**src/rtl/atc_pkg.sv**
```systemverilog
// Definitions shared by runway_picker and runway_occupancy_tracker:
// the runway state encoding, grant-word bit positions and a sizing helper.
package atc_pkg;

    typedef enum logic [1:0] {
        FREE     = 2'd0,
        OCCUPIED = 2'd1,
        CLEARING = 2'd2
    } runway_state_t;

    // Bit positions inside the 4-bit grant word
    localparam int unsigned SIG_A       = 0;
    localparam int unsigned SIG_B       = 1;
    localparam int unsigned SIG_DIR_LSB = 2;
    localparam int unsigned SIG_DIR_MSB = 3;

    function automatic int unsigned max2(input int unsigned a, input int unsigned b);
        return (a > b) ? a : b;
    endfunction

endpackage

```
**src/rtl/runway_slot.sv**
```systemverilog
// One runway: FREE -> OCCUPIED -> CLEARING -> FREE, with an occupancy/clearing
// timer and the direction latched at the last accepted grant.
module runway_slot
    import atc_pkg::*;
#(
    parameter int unsigned OCC_CYCLES   = 8,
    parameter int unsigned CLEAR_CYCLES = 2,
    parameter int unsigned TW           = 4
) (
    input  logic       clk,
    input  logic       rst_n,
    input  logic       grant,
    input  logic [1:0] dir,
    input  logic       vacate,
    output logic       busy,
    output logic [1:0] dir_q,
    output logic       reject
);

    localparam logic [TW-1:0] OCC_LOAD = TW'(OCC_CYCLES - 1);
    localparam logic [TW-1:0] CLR_LOAD = TW'(CLEAR_CYCLES - 1);

    runway_state_t state;
    logic [TW-1:0] timer;

    // Acceptance is judged on the state held before the edge
    assign reject = grant && (state != FREE);

    // Runway FSM, timer, direction latch and registered busy flag
    always_ff @(posedge clk or negedge rst_n) begin
        if (!rst_n) begin
            state <= FREE;
            timer <= '0;
            dir_q <= '0;
            busy  <= 1'b0;
        end else begin
            case (state)
                FREE: begin
                    if (grant) begin
                        state <= OCCUPIED;
                        timer <= OCC_LOAD;
                        dir_q <= dir;
                        busy  <= 1'b1;
                    end
                end
                OCCUPIED: begin
                    if (vacate || timer == '0) begin
                        state <= CLEARING;
                        timer <= CLR_LOAD;
                    end else begin
                        timer <= timer - 1'b1;
                    end
                end
                CLEARING: begin
                    if (timer == '0) begin
                        state <= FREE;
                        busy  <= 1'b0;
                    end else begin
                        timer <= timer - 1'b1;
                    end
                end
                default: begin
                    state <= FREE;
                    timer <= '0;
                    busy  <= 1'b0;
                end
            endcase
        end
    end

endmodule

```
**src/rtl/runway_occupancy_tracker.sv**
```systemverilog
// Receives grant strobes from runway_picker, tracks occupancy of runways A/B,
// flags unhonourable grants and counts accepted movements.
module runway_occupancy_tracker
    import atc_pkg::*;
#(
    parameter int unsigned OCC_CYCLES   = 8,
    parameter int unsigned CLEAR_CYCLES = 2
) (
    input  logic       clk,
    input  logic       rst_n,
    input  logic       en,
    input  logic [3:0] signal,
    input  logic [1:0] vacate,
    output logic       A,
    output logic       B,
    output logic [1:0] dir_a,
    output logic [1:0] dir_b,
    output logic       conflict,
    output logic [7:0] movements
);

    localparam int unsigned TW = $clog2(max2(OCC_CYCLES, CLEAR_CYCLES) + 1);

    logic       valid_word;
    logic       grant_a;
    logic       grant_b;
    logic       reject_a;
    logic       reject_b;
    logic [1:0] dir;

    assign valid_word = signal[SIG_A] ^ signal[SIG_B];
    assign grant_a    = en && valid_word && signal[SIG_A];
    assign grant_b    = en && valid_word && signal[SIG_B];
    assign dir        = signal[SIG_DIR_MSB:SIG_DIR_LSB];

    runway_slot #(
        .OCC_CYCLES   (OCC_CYCLES),
        .CLEAR_CYCLES (CLEAR_CYCLES),
        .TW           (TW)
    ) u_slot_a (
        .clk    (clk),
        .rst_n  (rst_n),
        .grant  (grant_a),
        .dir    (dir),
        .vacate (vacate[0]),
        .busy   (A),
        .dir_q  (dir_a),
        .reject (reject_a)
    );

    runway_slot #(
        .OCC_CYCLES   (OCC_CYCLES),
        .CLEAR_CYCLES (CLEAR_CYCLES),
        .TW           (TW)
    ) u_slot_b (
        .clk    (clk),
        .rst_n  (rst_n),
        .grant  (grant_b),
        .dir    (dir),
        .vacate (vacate[1]),
        .busy   (B),
        .dir_q  (dir_b),
        .reject (reject_b)
    );

    // Registered conflict pulse and saturating count of accepted grants
    always_ff @(posedge clk or negedge rst_n) begin
        if (!rst_n) begin
            conflict  <= 1'b0;
            movements <= '0;
        end else begin
            conflict <= (en && !valid_word) || reject_a || reject_b;
            if (((grant_a && !reject_a) || (grant_b && !reject_b)) && movements != '1)
                movements <= movements + 1'b1;
        end
    end

endmodule
```
**config.mk**
```make
export PLATFORM = ihp-sg13g2
export DESIGN_NAME = runway_occupancy_tracker
export DESIGN_NICKNAME = d
export VERILOG_FILES = /design/src/rtl/atc_pkg.sv /design/src/rtl/runway_slot.sv /design/src/rtl/runway_occupancy_tracker.sv
export SDC_FILE = /design/constraint.sdc
export NUM_CORES = 1
export LEC_CHECK = 0
export BUFFER_PORTS_ARGS = -buffer_cell sg13g2_buf_2
export CAP_MARGIN = 20
export CORE_AREA = 20 20 108 111
export CTS_CLUSTER_DIAMETER = 100
export DETAILED_ROUTE_END_ITERATION = 10
export DIE_AREA = 0 0 128 131
export SYNTH_ARGS = -nofsm -noshare
export SYNTH_HDL_FRONTEND = slang
export SYNTH_SLANG_ARGS = --single-unit
export TNS_END_PERCENT = 30
```
**constraint.sdc**
```tcl
create_clock -name clk -period 1.4 [get_ports clk]
set_input_delay 0.42 -clock clk [delete_from_list [all_inputs] [get_ports clk]]
set_output_delay 0.42 -clock clk [all_outputs]
set_load 0.01 [all_outputs]
```
# Word-level counts from Yosys, hierarchy flattened
# Cells that the tools add are included.
# Widths: inputs -> output; s select.
[op_classes] bitwise_logic=3 mux=22 eq_ne=13 n_reduce_logical=31 n_addsub=3
[ops] operator="$mux 4" count=6
[ops] operator="$pmux 4 s3" count=2
[ops] operator="$mux 2" count=6
[ops] operator="$pmux 2 s3" count=2
[ops] operator="$reduce_and 3->1" count=4
[ops] operator="$logic_and 1x1->1" count=9
[ops] operator="$add 8x1->8 const B" count=1
[ops] operator="$logic_not 4->1" count=2
[ops] operator="$ne 2x1->1 const B" count=4
[ops] operator="$ne 2x2->1 const B" count=4
[ops] operator="$ne 8x8->1 const B" count=1
[ops] operator="$reduce_and 2->1" count=4
[ops] operator="$sub 4x1->4 const B" count=2
[ops] operator="$pmux 1 s3" count=2
[ops] operator="$logic_or 1x1->1" count=5
[ops] operator="$eq 2x1->1 const B" count=2
[ops] operator="$eq 2x2->1 const B" count=2
[ops] operator="$logic_not 2->1" count=2
[ops] operator="$mux 1" count=4
[ops] operator="$reduce_bool 2->1" count=2
[ops] operator="$logic_not 1->1" count=3
[ops] operator="$not 1->1" count=2
[ops] operator="$xor 1x1->1" count=1
[totals] regBits=27 out_inout_bits=15 input_bits=9 elab_cells=82

# Depth between registers and ports, before layout
# Gate-level depths: netlist (run 1).
[depth] word_depth=8 depth_mapped=5 ltp_nobuf=4

# By module
# From an unflattened synthesis (run 1), not the netlist that was laid out.
[unflattened] cells_unflattened=171 hier_area_um2=2788.5
[modules_own_cells] module="runway_slot" cells_per_inst=60 seq_area_each_um2=440.9 area_per_inst_um2=948.9 instances=2
[modules_own_cells] module="runway_occupancy_tracker" cells_per_inst=51 seq_area_each_um2=440.9 area_per_inst_um2=890.8 instances=1

# Worst setup path after synthesis (run 1)
# No wires, ideal clock.
[synth_timing] path_type="input to register" start="in signal[0]" end="reg movements[2]" required_time_ps=1278 path_slack_ps=274 path_stages=4 setup_ps=122 path_buffers=0 arrival_time_ps=1004 cell_sequence="nor2b_1 nand3_1 a21oi_1 mux2_1"
[synth_via] elab_chain_cells=8 elab_cells_between_ends=12 cone_classes="bitwise: 1; reduce/logical: 11"
[synth_rtl] item="start: declaration" line="runway_occupancy_tracker.sv:12" source="input logic [3:0] signal,"
[synth_rtl] item="$xor 1x1->1" line="runway_occupancy_tracker.sv:31" source="assign valid_word = signal[SIG_A] ^ signal[SIG_B];"
[synth_rtl] item="$logic_and 1x1->1" line="runway_occupancy_tracker.sv:32, runway_occupancy_tracker.sv:33"
[synth_rtl] item="$logic_and 1x1->1, on equally long branches" line="runway_occupancy_tracker.sv:32, runway_occupancy_tracker.sv:33"
[synth_rtl] item="$logic_and 1x1->1" line="runway_slot.sv:27" source="assign reject = grant && (state != FREE);"
[synth_rtl] item="$logic_not 1->1" line="runway_occupancy_tracker.sv:73" source="if (((grant_a && !reject_a) || (grant_b && !reject_b)) && movements != '1)"
[synth_rtl] item="$logic_and 1x1->1" line="runway_occupancy_tracker.sv:73"
[synth_rtl] item="$logic_or 1x1->1 *" line="runway_occupancy_tracker.sv:73"
[synth_rtl] item="$logic_and 1x1->1 *" line="runway_occupancy_tracker.sv:73"
[synth_rtl] item="end signal: assignment" line="runway_occupancy_tracker.sv:74" source="movements <= movements + 1'b1;"
[synth_rtl] item="end: declaration" line="runway_occupancy_tracker.sv:19" source="output logic [7:0] movements"
# Every way passes the cells marked *; elsewhere a longest branch is shown, timed or not.
# A chain may end at the register's enable or synchronous reset.

# Worst setup path in the final report (run 1)
[layout_timing] start="in signal[0]" end="reg movements[3]"
# Same word-level chain as after synthesis.

==> flow_summary.yaml, run 1 <==
status:
  status: "complete, no violations"
floorplanning:
  core-area_um2: 7640
  dieArea_um2: 16800
  tap_cells: 0
  rows: 23
  die_y_um: 131
  chipWidth_um: 128
  start_util: 0.342
  pin_count: 24
synthesis:
  synth_area_leaders: "dfrbpq_1, o21ai_1, mux2_1, a21oi_1, nor2_1"
  yosysUniqueCellTypes: 27
  syn_inst: 163
  avgSynthCellArea_um2: 16.0
  yosysWarnings: 1
  synth-main-ff-cell: "dfrbpq_1"
  syn_nets: 172
  synth_seq_cells: 27
  synth_top_area_cell: "dfrbpq_1"
  netlist_area_um2: 2610
  yosysTopAreaCellShare: 0.506
  yosysSeqAreaShare: 0.506
sta:
  tns_ns: 0
  finClkSkew_ns: 0.00352
  max_slew_margin: 0.818
  worst_slew_pin_slew_ns: 0.457
  finalCriticalPeriod_ns: 1.11
  setup_viol: 0
  slew_viol_final: 0
  drv_fanout: 0
  fmax_mhz: 904
  rsz0062_at_grt: "false"
  hold_viol_final: 0
  period_share: 0.791
cts:
  clock_latency_ns: 0.20
  clock-sinks: 27
  cts.htree.levels: 2
  cts.path.max_buffers: 2
  ctsResizeCount: 0
  root_buffer: "buf_4"
  postCtsHoldBufs: 0
  clk_pin_slew_worst_paths_ns: 0.05
  cts_inserted_buffers: 5
  cts_setup_buffers: 0
  tritoncts: "built"
pwr:
  peakVddDrop_mv: 3.98
  power.density_nw_per_um2: 860
  p_leak_nw: 301
layout:
  layout_common_cells: "o21ai_1, dfrbpq_1, buf_2, nor2_1, nand2_1"
  post-route-util: 0.389
  diodes: 0
  area_growth_pct: 13.8
  fillCellCount: 503
  final_common_cell: "o21ai_1"
  drive_gt1_frac: 0.158
  final_net_count: 212
  regArea_um2: 1320
  multi_input_area_um2: 1210
setup_path:
  cp-end-kind: "flip-flop"
  critPathArrivalTime_ns: 1.19
  cp_max_fo: 6
  crit_required_ns: 1.48
  rrSetupSlack_ns: 0.32
  startpoint_type: "input pin"
  crit_type: "input pin to flip-flop"
detailed_routing:
  drtAntennaViolNets: 0
  via_per_inst: 6.20
  drt_iter0_drc: 30
  wl_um: 4590
  vias: 1252
  drt_first_pass_iters: 4
  drt-wirelength-per-cell_um: 22.7
  remaining_drc_errors: 0
placement:
  gp_congestion: 0.469
  io_buffers: 23
  detailed_place_hpwl_um: 3590
global_routing:
  grt_pass1_vias: 1271
  grt_max_degree: 9
  grt_first_pass_wirelength_um: 7470
  antenna_found_initial: 0
  grt.overflow.total: 0
  gr-usage-all-layers: 0.0390
job:
  cap_violations: 0
hold_path:
  hp-class: "flip-flop to flip-flop"
## worst max-delay path, stage by stage
cell and delay [ns]:
buf_2 0.07, nor2b_1 0.13, nand3_1 0.22, a21oi_1 0.16
mux2_1 0.19
## registers in the layout (all words and copies together) (netlist names), 2 cells and up
signal,count
movements,8
u_slot_a.timer,4
u_slot_b.timer,4
u_slot_a.dir_q,2
u_slot_a.state,2
u_slot_b.dir_q,2
u_slot_b.state,2
## stage by stage
step | cells | setup WS [ns] | instance area, um^2 | power [mW] | hold slack [ns]
global route | 202 | 0.235 | 2970 | 2.71 | 0.323
floorplan | 163 | 0.274 | 2610 | 2.01 | 0.273
detailed placement | 196 | 0.133 | 2890 | 2.29 | 0.292
CTS | 202 | 0.298 | 2970 | 2.58 | 0.313
global placement | 196 | 0.150 | 2890 | 2.27 | 0.289
finish | 202 | 0.293 | 2970 | 2.56 | 0.305
## kinds of logic (layout without fill, tap and decap cells)
kind of cell              count (synthesis)  count (layout)  synth area share
and+or+nand+nor                          68              68             0.235
AOI/OAI and AO/OA                        45              45             0.161
xor gates and xnor gates                  1               1           0.00556
buffers and inverters                    13              52            0.0292
muxes                                     9               9            0.0632
DFF                                      27              27             0.506
## metal layers
layer	wire length, um	GRT usage
Metal5	0	0
Metal4	97	0
Metal3	2130	0.0657
Metal2	2360	0.0931
## power breakdown
part	total (mW)	internal (mW)	switching, mW
clock network	0.291	0.134	0.156
registers	1.59	1.39	0.201
logic	0.677	0.336	0.342
## final cells by class
cell class / instances / area share
clock buffer: 5 / 0.0244
timing repair buffer: 36 / 0.102
multi-input combinational: 123 / 0.408
inverter: 10 / 0.0183
sequential: 27 / 0.445
clock inverter: 1 / 0.00183
## final timing paths
kind,depth (start not counted),endpoint,start
setup / recovery,5,movements[3],signal[0]
hold reg to reg,1,u_slot_a.timer[3],u_slot_a.timer[3]
max in group asynchronous,2,u_slot_b.dir_q[0],rst_n
setup reg to reg,4,movements[3],u_slot_a.state[1]
min in group asynchronous,1,u_slot_b.busy,rst_n
hold / removal,1,u_slot_a.timer[3],u_slot_a.timer[3]
## synthesized netlist by cell type, types with 2 or more instances
library cell and n:
inv_1 10, a21oi_1 13, mux2_1 8, o21ai_1 28
nor3_1 7, nand4_1 2, buf_1 3, and2_1 4
nand2_1 14, dfrbpq_1 27, nor3_2 2, a22oi_1 2
nand3_1 4, nand2b_1 3, nand3b_1 3, nor2_1 16
nor2b_1 5, nor4_1 2, and3_1 2
(Power assumes the default switching activity.)
==> run 2, diff against run 1 <==
==> constraint.sdc (replaced) <==
create_clock -name clk -period 1 [get_ports clk]
set_input_delay 0.3 -clock clk [delete_from_list [all_inputs] [get_ports clk]]
set_output_delay 0.3 -clock clk [all_outputs]
set_load 0.01 [all_outputs]
==> flow_summary.yaml, run 2 (synthesis gave the netlist of run 1 again) <==
setup_path:
  rrSetupSlack_ns: 0.11
  cp_slowest_cell: "dfrbpq_1"
  crit_required_ns: 0.70
  crit_type: "flip-flop to output pin"
  critical_path.top_delay_family: "buffers and inverters"
  critPathMaxStageDelay_ns: 0.21
  r2r_start: "u_slot_a.state[1]"
  startpoint_type: "flip-flop"
  critPathArrivalTime_ns: 0.63
  worst-path-buf-inv: 2
  cp_max_fo: 4
  cp_cell_sequence: "buf_1 -> buf_2"
  r2r.worst_path.cells: 5
  r2r_end: "movements[5]"
  cp-end-kind: "output pin"
global_routing:
  grt.overflow.total: 0
  grt_first_pass_wirelength_um: 7400
  antenna_found_initial: 0
  grt_max_degree: 9
  gr-usage-all-layers: 0.0384
  grt_pass1_vias: 1317
hold_path:
  min_path_cells: 1
  hp-class: "flip-flop to flip-flop"
  min_from: "u_slot_a.timer[3]"
  hold_path_end: "u_slot_a.timer[3]"
sta:
  finalCriticalPeriod_ns: 0.929
  drv_fanout: 0
  slew_viol_final: 0
  finClkSkew_ns: 0.00358
  setup_viol: 0
  max_slew_margin: 0.929
  fmax_mhz: 1080
  hold_slack_ns: 0.302
  period_share: 0.929
  worst_slew_pin_slew_ns: 0.178
  rsz0062_at_grt: "false"
  hold_viol_final: 0
detailed_routing:
  drtAntennaViolNets: 0
  via_per_inst: 5.59
  wl_um: 4690
  remaining_drc_errors: 0
  drt_iter0_drc: 64
  vias: 1270
  drt_first_pass_iters: 4
  wl_metal3_um: 2120
  wl_metal2_um: 2530
  drt-wirelength-per-cell_um: 20.7
  wl_metal4_um: 45
floorplanning:
  chipWidth_um: 128
  core-area_um2: 7640
  pin_count: 24
  die_y_um: 131
  start_util: 0.342
  rows: 23
  tap_cells: 0
  dieArea_um2: 16800
layout:
  final_common_cell: "buf_1"
  regMostFlops: "movements"
  drive_gt1_frac: 0.163
  diodes: 0
  largest_reg_flops: 8
  final_net_count: 237
  area_growth_pct: 21.5
  largest_registers: "movements x8, u_slot_a.timer x4, u_slot_b.timer x4"
  layout_common_cells: "buf_1, o21ai_1, dfrbpq_1, buf_2, nor2_1"
cts:
  clock-sinks: 27
  cts_setup_buffers: 0
  cts_inserted_buffers: 5
  clk_pin_slew_worst_paths_ns: 0.05
  postCtsHoldBufs: 0
  cts.path.max_buffers: 2
  root_buffer: "buf_4"
  ctsResizeCount: 0
  tritoncts: "built"
  clock_latency_ns: 0.19
  cts.htree.levels: 2
status:
  status: "complete, no violations"
pwr:
  p_sw_frac: 0.270
  p_leak_nw: 284
  seq_power_share: 0.580
  total_power_mw: 3.66
  clock_power_share: 0.109
  power.density_nw_per_um2: 1150
  peakVddDrop_mv: 5.78
  p_comb_frac: 0.311
  internal_power_mw: 2.67
  power_switching_mw: 0.990
placement:
  gp_congestion: 0.470
  io_buffers: 23
  detailed_place_hpwl_um: 3750
job:
  cap_violations: 0
-- run 2: cell type report --
cell class                      count  area (um^2)
Sequential cell                    27         1320
Clock buffer                        5         72.6
Multi-Input combinational cell    123         1210
Clock inverter                      1         5.44
Inverter                           10         54.4
Timing Repair Buffer               61          504
Fill cell                         520         4460
-- run 2: how the worst max path moves through the flow --
stage	from	end	slack, ns	depth (start not counted)
after global placement	signal[0]	movements[5]	-0.07	6
final	movements[0]	movements[0]	0.07	2
after detailed placement	signal[0]	movements[5]	-0.08	6
after floorplan	signal[1]	movements[2]	0.005	4
after CTS	movements[0]	movements[0]	0.05	2
after global routing	movements[0]	movements[0]	0.02	2
-- run 2: per-stage QoR --
stage,TNS (ns),cells,cell area (um^2),setup slack [ns],utilization
after floorplan,0,163,2610,0.00482,-
after global placement,-0.444,221,3100,-0.0738,0.405
after detailed placement,-0.630,221,3100,-0.0798,0.405
after CTS,0,227,3170,0.0546,0.416
after global routing,0,227,3170,0.0208,0.416
final,0,227,3170,0.0713,0.416
-- run 2: power groups by stage --
stage          Clock (mW)  Sequential [mW]  Combinational (mW)
2_1_floorplan           0             2.21               0.610
4_1_cts             0.413             2.13                1.15
6_report            0.398             2.13                1.14
3_3_place_gp            0             2.14                1.13
5_1_grt             0.447             2.16                1.27
3_5_place_dp            0             2.15                1.15
-- run 2: layer usage --
layer   track usage  vias to the layer above  share of wire
Metal1            -                      725              -
Metal2       0.0920                      532           0.54
Metal3       0.0644                       13           0.45
Metal4            0                        0         0.0096
Metal5            0                        -              0
==> run 3, diff against run 2 <==
--- a/config.mk
+++ b/config.mk
@@ -7,11 +7,12 @@
 export LEC_CHECK = 0
 export BUFFER_PORTS_ARGS = -buffer_cell sg13g2_buf_2
 export CAP_MARGIN = 20
-export CORE_AREA = 20 20 108 111
+export CORE_AREA = 20 20 111 114
 export CTS_CLUSTER_DIAMETER = 100
 export DETAILED_ROUTE_END_ITERATION = 10
-export DIE_AREA = 0 0 128 131
+export DIE_AREA = 0 0 131 134
 export SYNTH_ARGS = -nofsm -noshare
 export SYNTH_HDL_FRONTEND = slang
+export SYNTH_HIERARCHICAL = 1
 export SYNTH_SLANG_ARGS = --single-unit
 export TNS_END_PERCENT = 30
==> flow_summary.yaml, run 3 <==
placement:
  gp_congestion: 0.502
  dpl-instance-area_um2: 3160
  io_buffers: 23
  post-place-ws_ns: -0.295
  detailed_place_hpwl_um: 3560
floorplanning:
  die_y_um: 134
  rows: 24
  chipWidth_um: 131
  pin_count: 24
  core-area_um2: 8230
  tap_cells: 0
  start_util: 0.339
  dieArea_um2: 17600
synthesis:
  synth_area_leaders: "dfrbpq_1, mux2_1, o21ai_1, a21oi_1, or2_1"
  yosysUniqueCellTypes: 25
  yosysWarnings: 5
  netlist_area_um2: 2790
  yosysSeqAreaShare: 0.474
  synth_seq_cells: 27
  netlist_top_cells_count: "dfrbpq_1, o21ai_1, inv_1, nand2_1, nor2_1"
  synth_top_area_cell: "dfrbpq_1"
  syn_inst: 171
  yosys.cell_count.top_type: "dfrbpq_1"
  avgSynthCellArea_um2: 16.3
  syn_nets: 180
  synth-main-ff-cell: "dfrbpq_1"
  yosysTopAreaCellShare: 0.474
global_routing:
  grt_max_degree: 9
  grt.overflow.total: 0
  grt_first_pass_wirelength_um: 7610
  grt_pass1_vias: 1365
  antenna_found_initial: 0
  gr-usage-all-layers: 0.0380
setup_path:
  crit_type: "input pin to flip-flop"
  cp_slowest_cell: "mux2_1"
  critical_path.top_delay_family: "simple AND/OR/NAND/NOR gates"
  cp_max_fo: 7
  worst-path-buf-inv: 2
  r2r_start: "u_slot_b/state[1]"
  cp_cell_sequence: "buf_16 -> nor2b_2 -> and2_2 -> and2_1 -> nor2b_1 -> a22oi_1 -> buf_8 -> nor4_2 -> mux2_1"
  crit_required_ns: 1.08
  critPathArrivalTime_ns: 1.16
  startpoint: "signal[1]"
  cp-end-kind: "flip-flop"
  critPathMaxStageDelay_ns: 0.19
  startpoint_type: "input pin"
sta:
  max_slew_margin: 0.913
  finClkSkew_ns: 0.00650
  rsz0062_at_grt: "true"
  hold_viol_final: 0
  setup_viol: 7
  finalCriticalPeriod_ns: 1.08
  worst_slew_pin_slew_ns: 0.218
  period_share: 1.08
  fin_ws_ns: -0.0768
  drv_fanout: 0
  fmax_mhz: 929
  slew_viol_final: 0
  hold_slack_ns: 0.311
layout:
  final_common_cell: "dfrbpq_1"
  diodes: 0
  regArea_um2: 1320
  drive_gt1_frac: 0.213
  layout_common_cells: "dfrbpq_1, buf_1, buf_2, o21ai_1, inv_1"
  multi_input_area_um2: 1320
  largest_reg_flops: 8
  regMostFlops: "movements"
  final_net_count: 235
  design_area_um2: 3310
  largest_registers: "movements x8, u_slot_a/timer x4, u_slot_b/timer x4"
  fillCellCount: 532
  post-route-util: 0.402
  area_growth_pct: 18.5
status:
  violations: "negative setup slack"
  status: "finished, violations left"
hold_path:
  hp-class: "input pin to flip-flop"
  min_from: "signal[3]"
cts:
  clk_pin_slew_worst_paths_ns: 0.05
  cts.htree.levels: 2
  postCtsHoldBufs: 0
  cts_inserted_buffers: 5
  clock_latency_ns: 0.19
  root_buffer: "buf_4"
  tritoncts: "built"
  cts.path.max_buffers: 2
  clock-sinks: 27
pwr:
  power.density_nw_per_um2: 1150
  p_leak_nw: 322
  peakVddDrop_mv: 7.12
job:
  cap_violations: 0
detailed_routing:
  via_per_inst: 5.74
  drt-wirelength-per-cell_um: 20.4
  drt_iter0_drc: 35
  vias: 1291
  remaining_drc_errors: 0
  drtAntennaViolNets: 0
  wl_um: 4600
  drt_first_pass_iters: 4
run 3: worst paths after layout:
kind,endpoint,slack (ns),cells past startpoint
hold / removal,u_slot_b/dir_q[1],0.31,2
max in group asynchronous,conflict,0.43,2
hold reg to reg,u_slot_b/dir_q[1],0.32,1
min in group asynchronous,u_slot_b/timer[0],0.36,1
setup reg to reg,movements[6],-0.06,7
setup / recovery,movements[6],-0.08,9
run 3: power breakdown:
part	internal, mW	total, mW	switching (mW)
registers	1.97	2.16	0.187
logic	0.631	1.26	0.625
clock network	0.188	0.407	0.218
total	2.79	3.82	1.03
run 3: kinds of logic (layout without fill, tap and decap cells):
family                 after synthesis  after routing  synth area share
muxes                               11             11            0.0722
DFF                                 27             27             0.474
buffers and inverters               19             73            0.0599
AOI/OAI and AO/OA                   38             38             0.133
and+or+nand+nor                     76             76             0.260
run 3: cell type report:
| cell class | count | area share |
|---|---|---|
| Clock inverter | 1 | 0.00165 |
| Multi-Input combinational cell | 125 | 0.401 |
| Sequential cell | 27 | 0.400 |
| Clock buffer | 5 | 0.0220 |
| Inverter | 14 | 0.0231 |
| Timing Repair Buffer | 53 | 0.153 |
run 3: layer usage:
metal / track usage / wire length (um)
Metal2: 0.0879 / 2340
Metal3: 0.0669 / 2250
Metal4: 0 / 16
Metal5: 0 / 0
run 3: timing repair:
item	4_1_cts	5_1_grt
setup endpoints to repair	7	13
setup buffers	1	0
pin swaps	2	2
resized for setup	4	1
run 3: through the flow:
stage,cells,TNS (ns),power [mW]
after floorplan,171,-1.16,2.99
after global placement,218,-3.22,3.41
after detailed placement,218,-3.30,3.41
after CTS,225,-0.169,3.83
after global routing,225,-0.585,4.05
final,225,-0.209,3.82
run 3: worst reg2reg max path: stages (launching register included):
cell and delay [ns]:
dfrbpq_1 0.18, or2_1 0.11, and2_1 0.09, nor2b_1 0.06, a22oi_1 0.10, buf_8 0.11, nor4_2 0.12, mux2_1 0.19
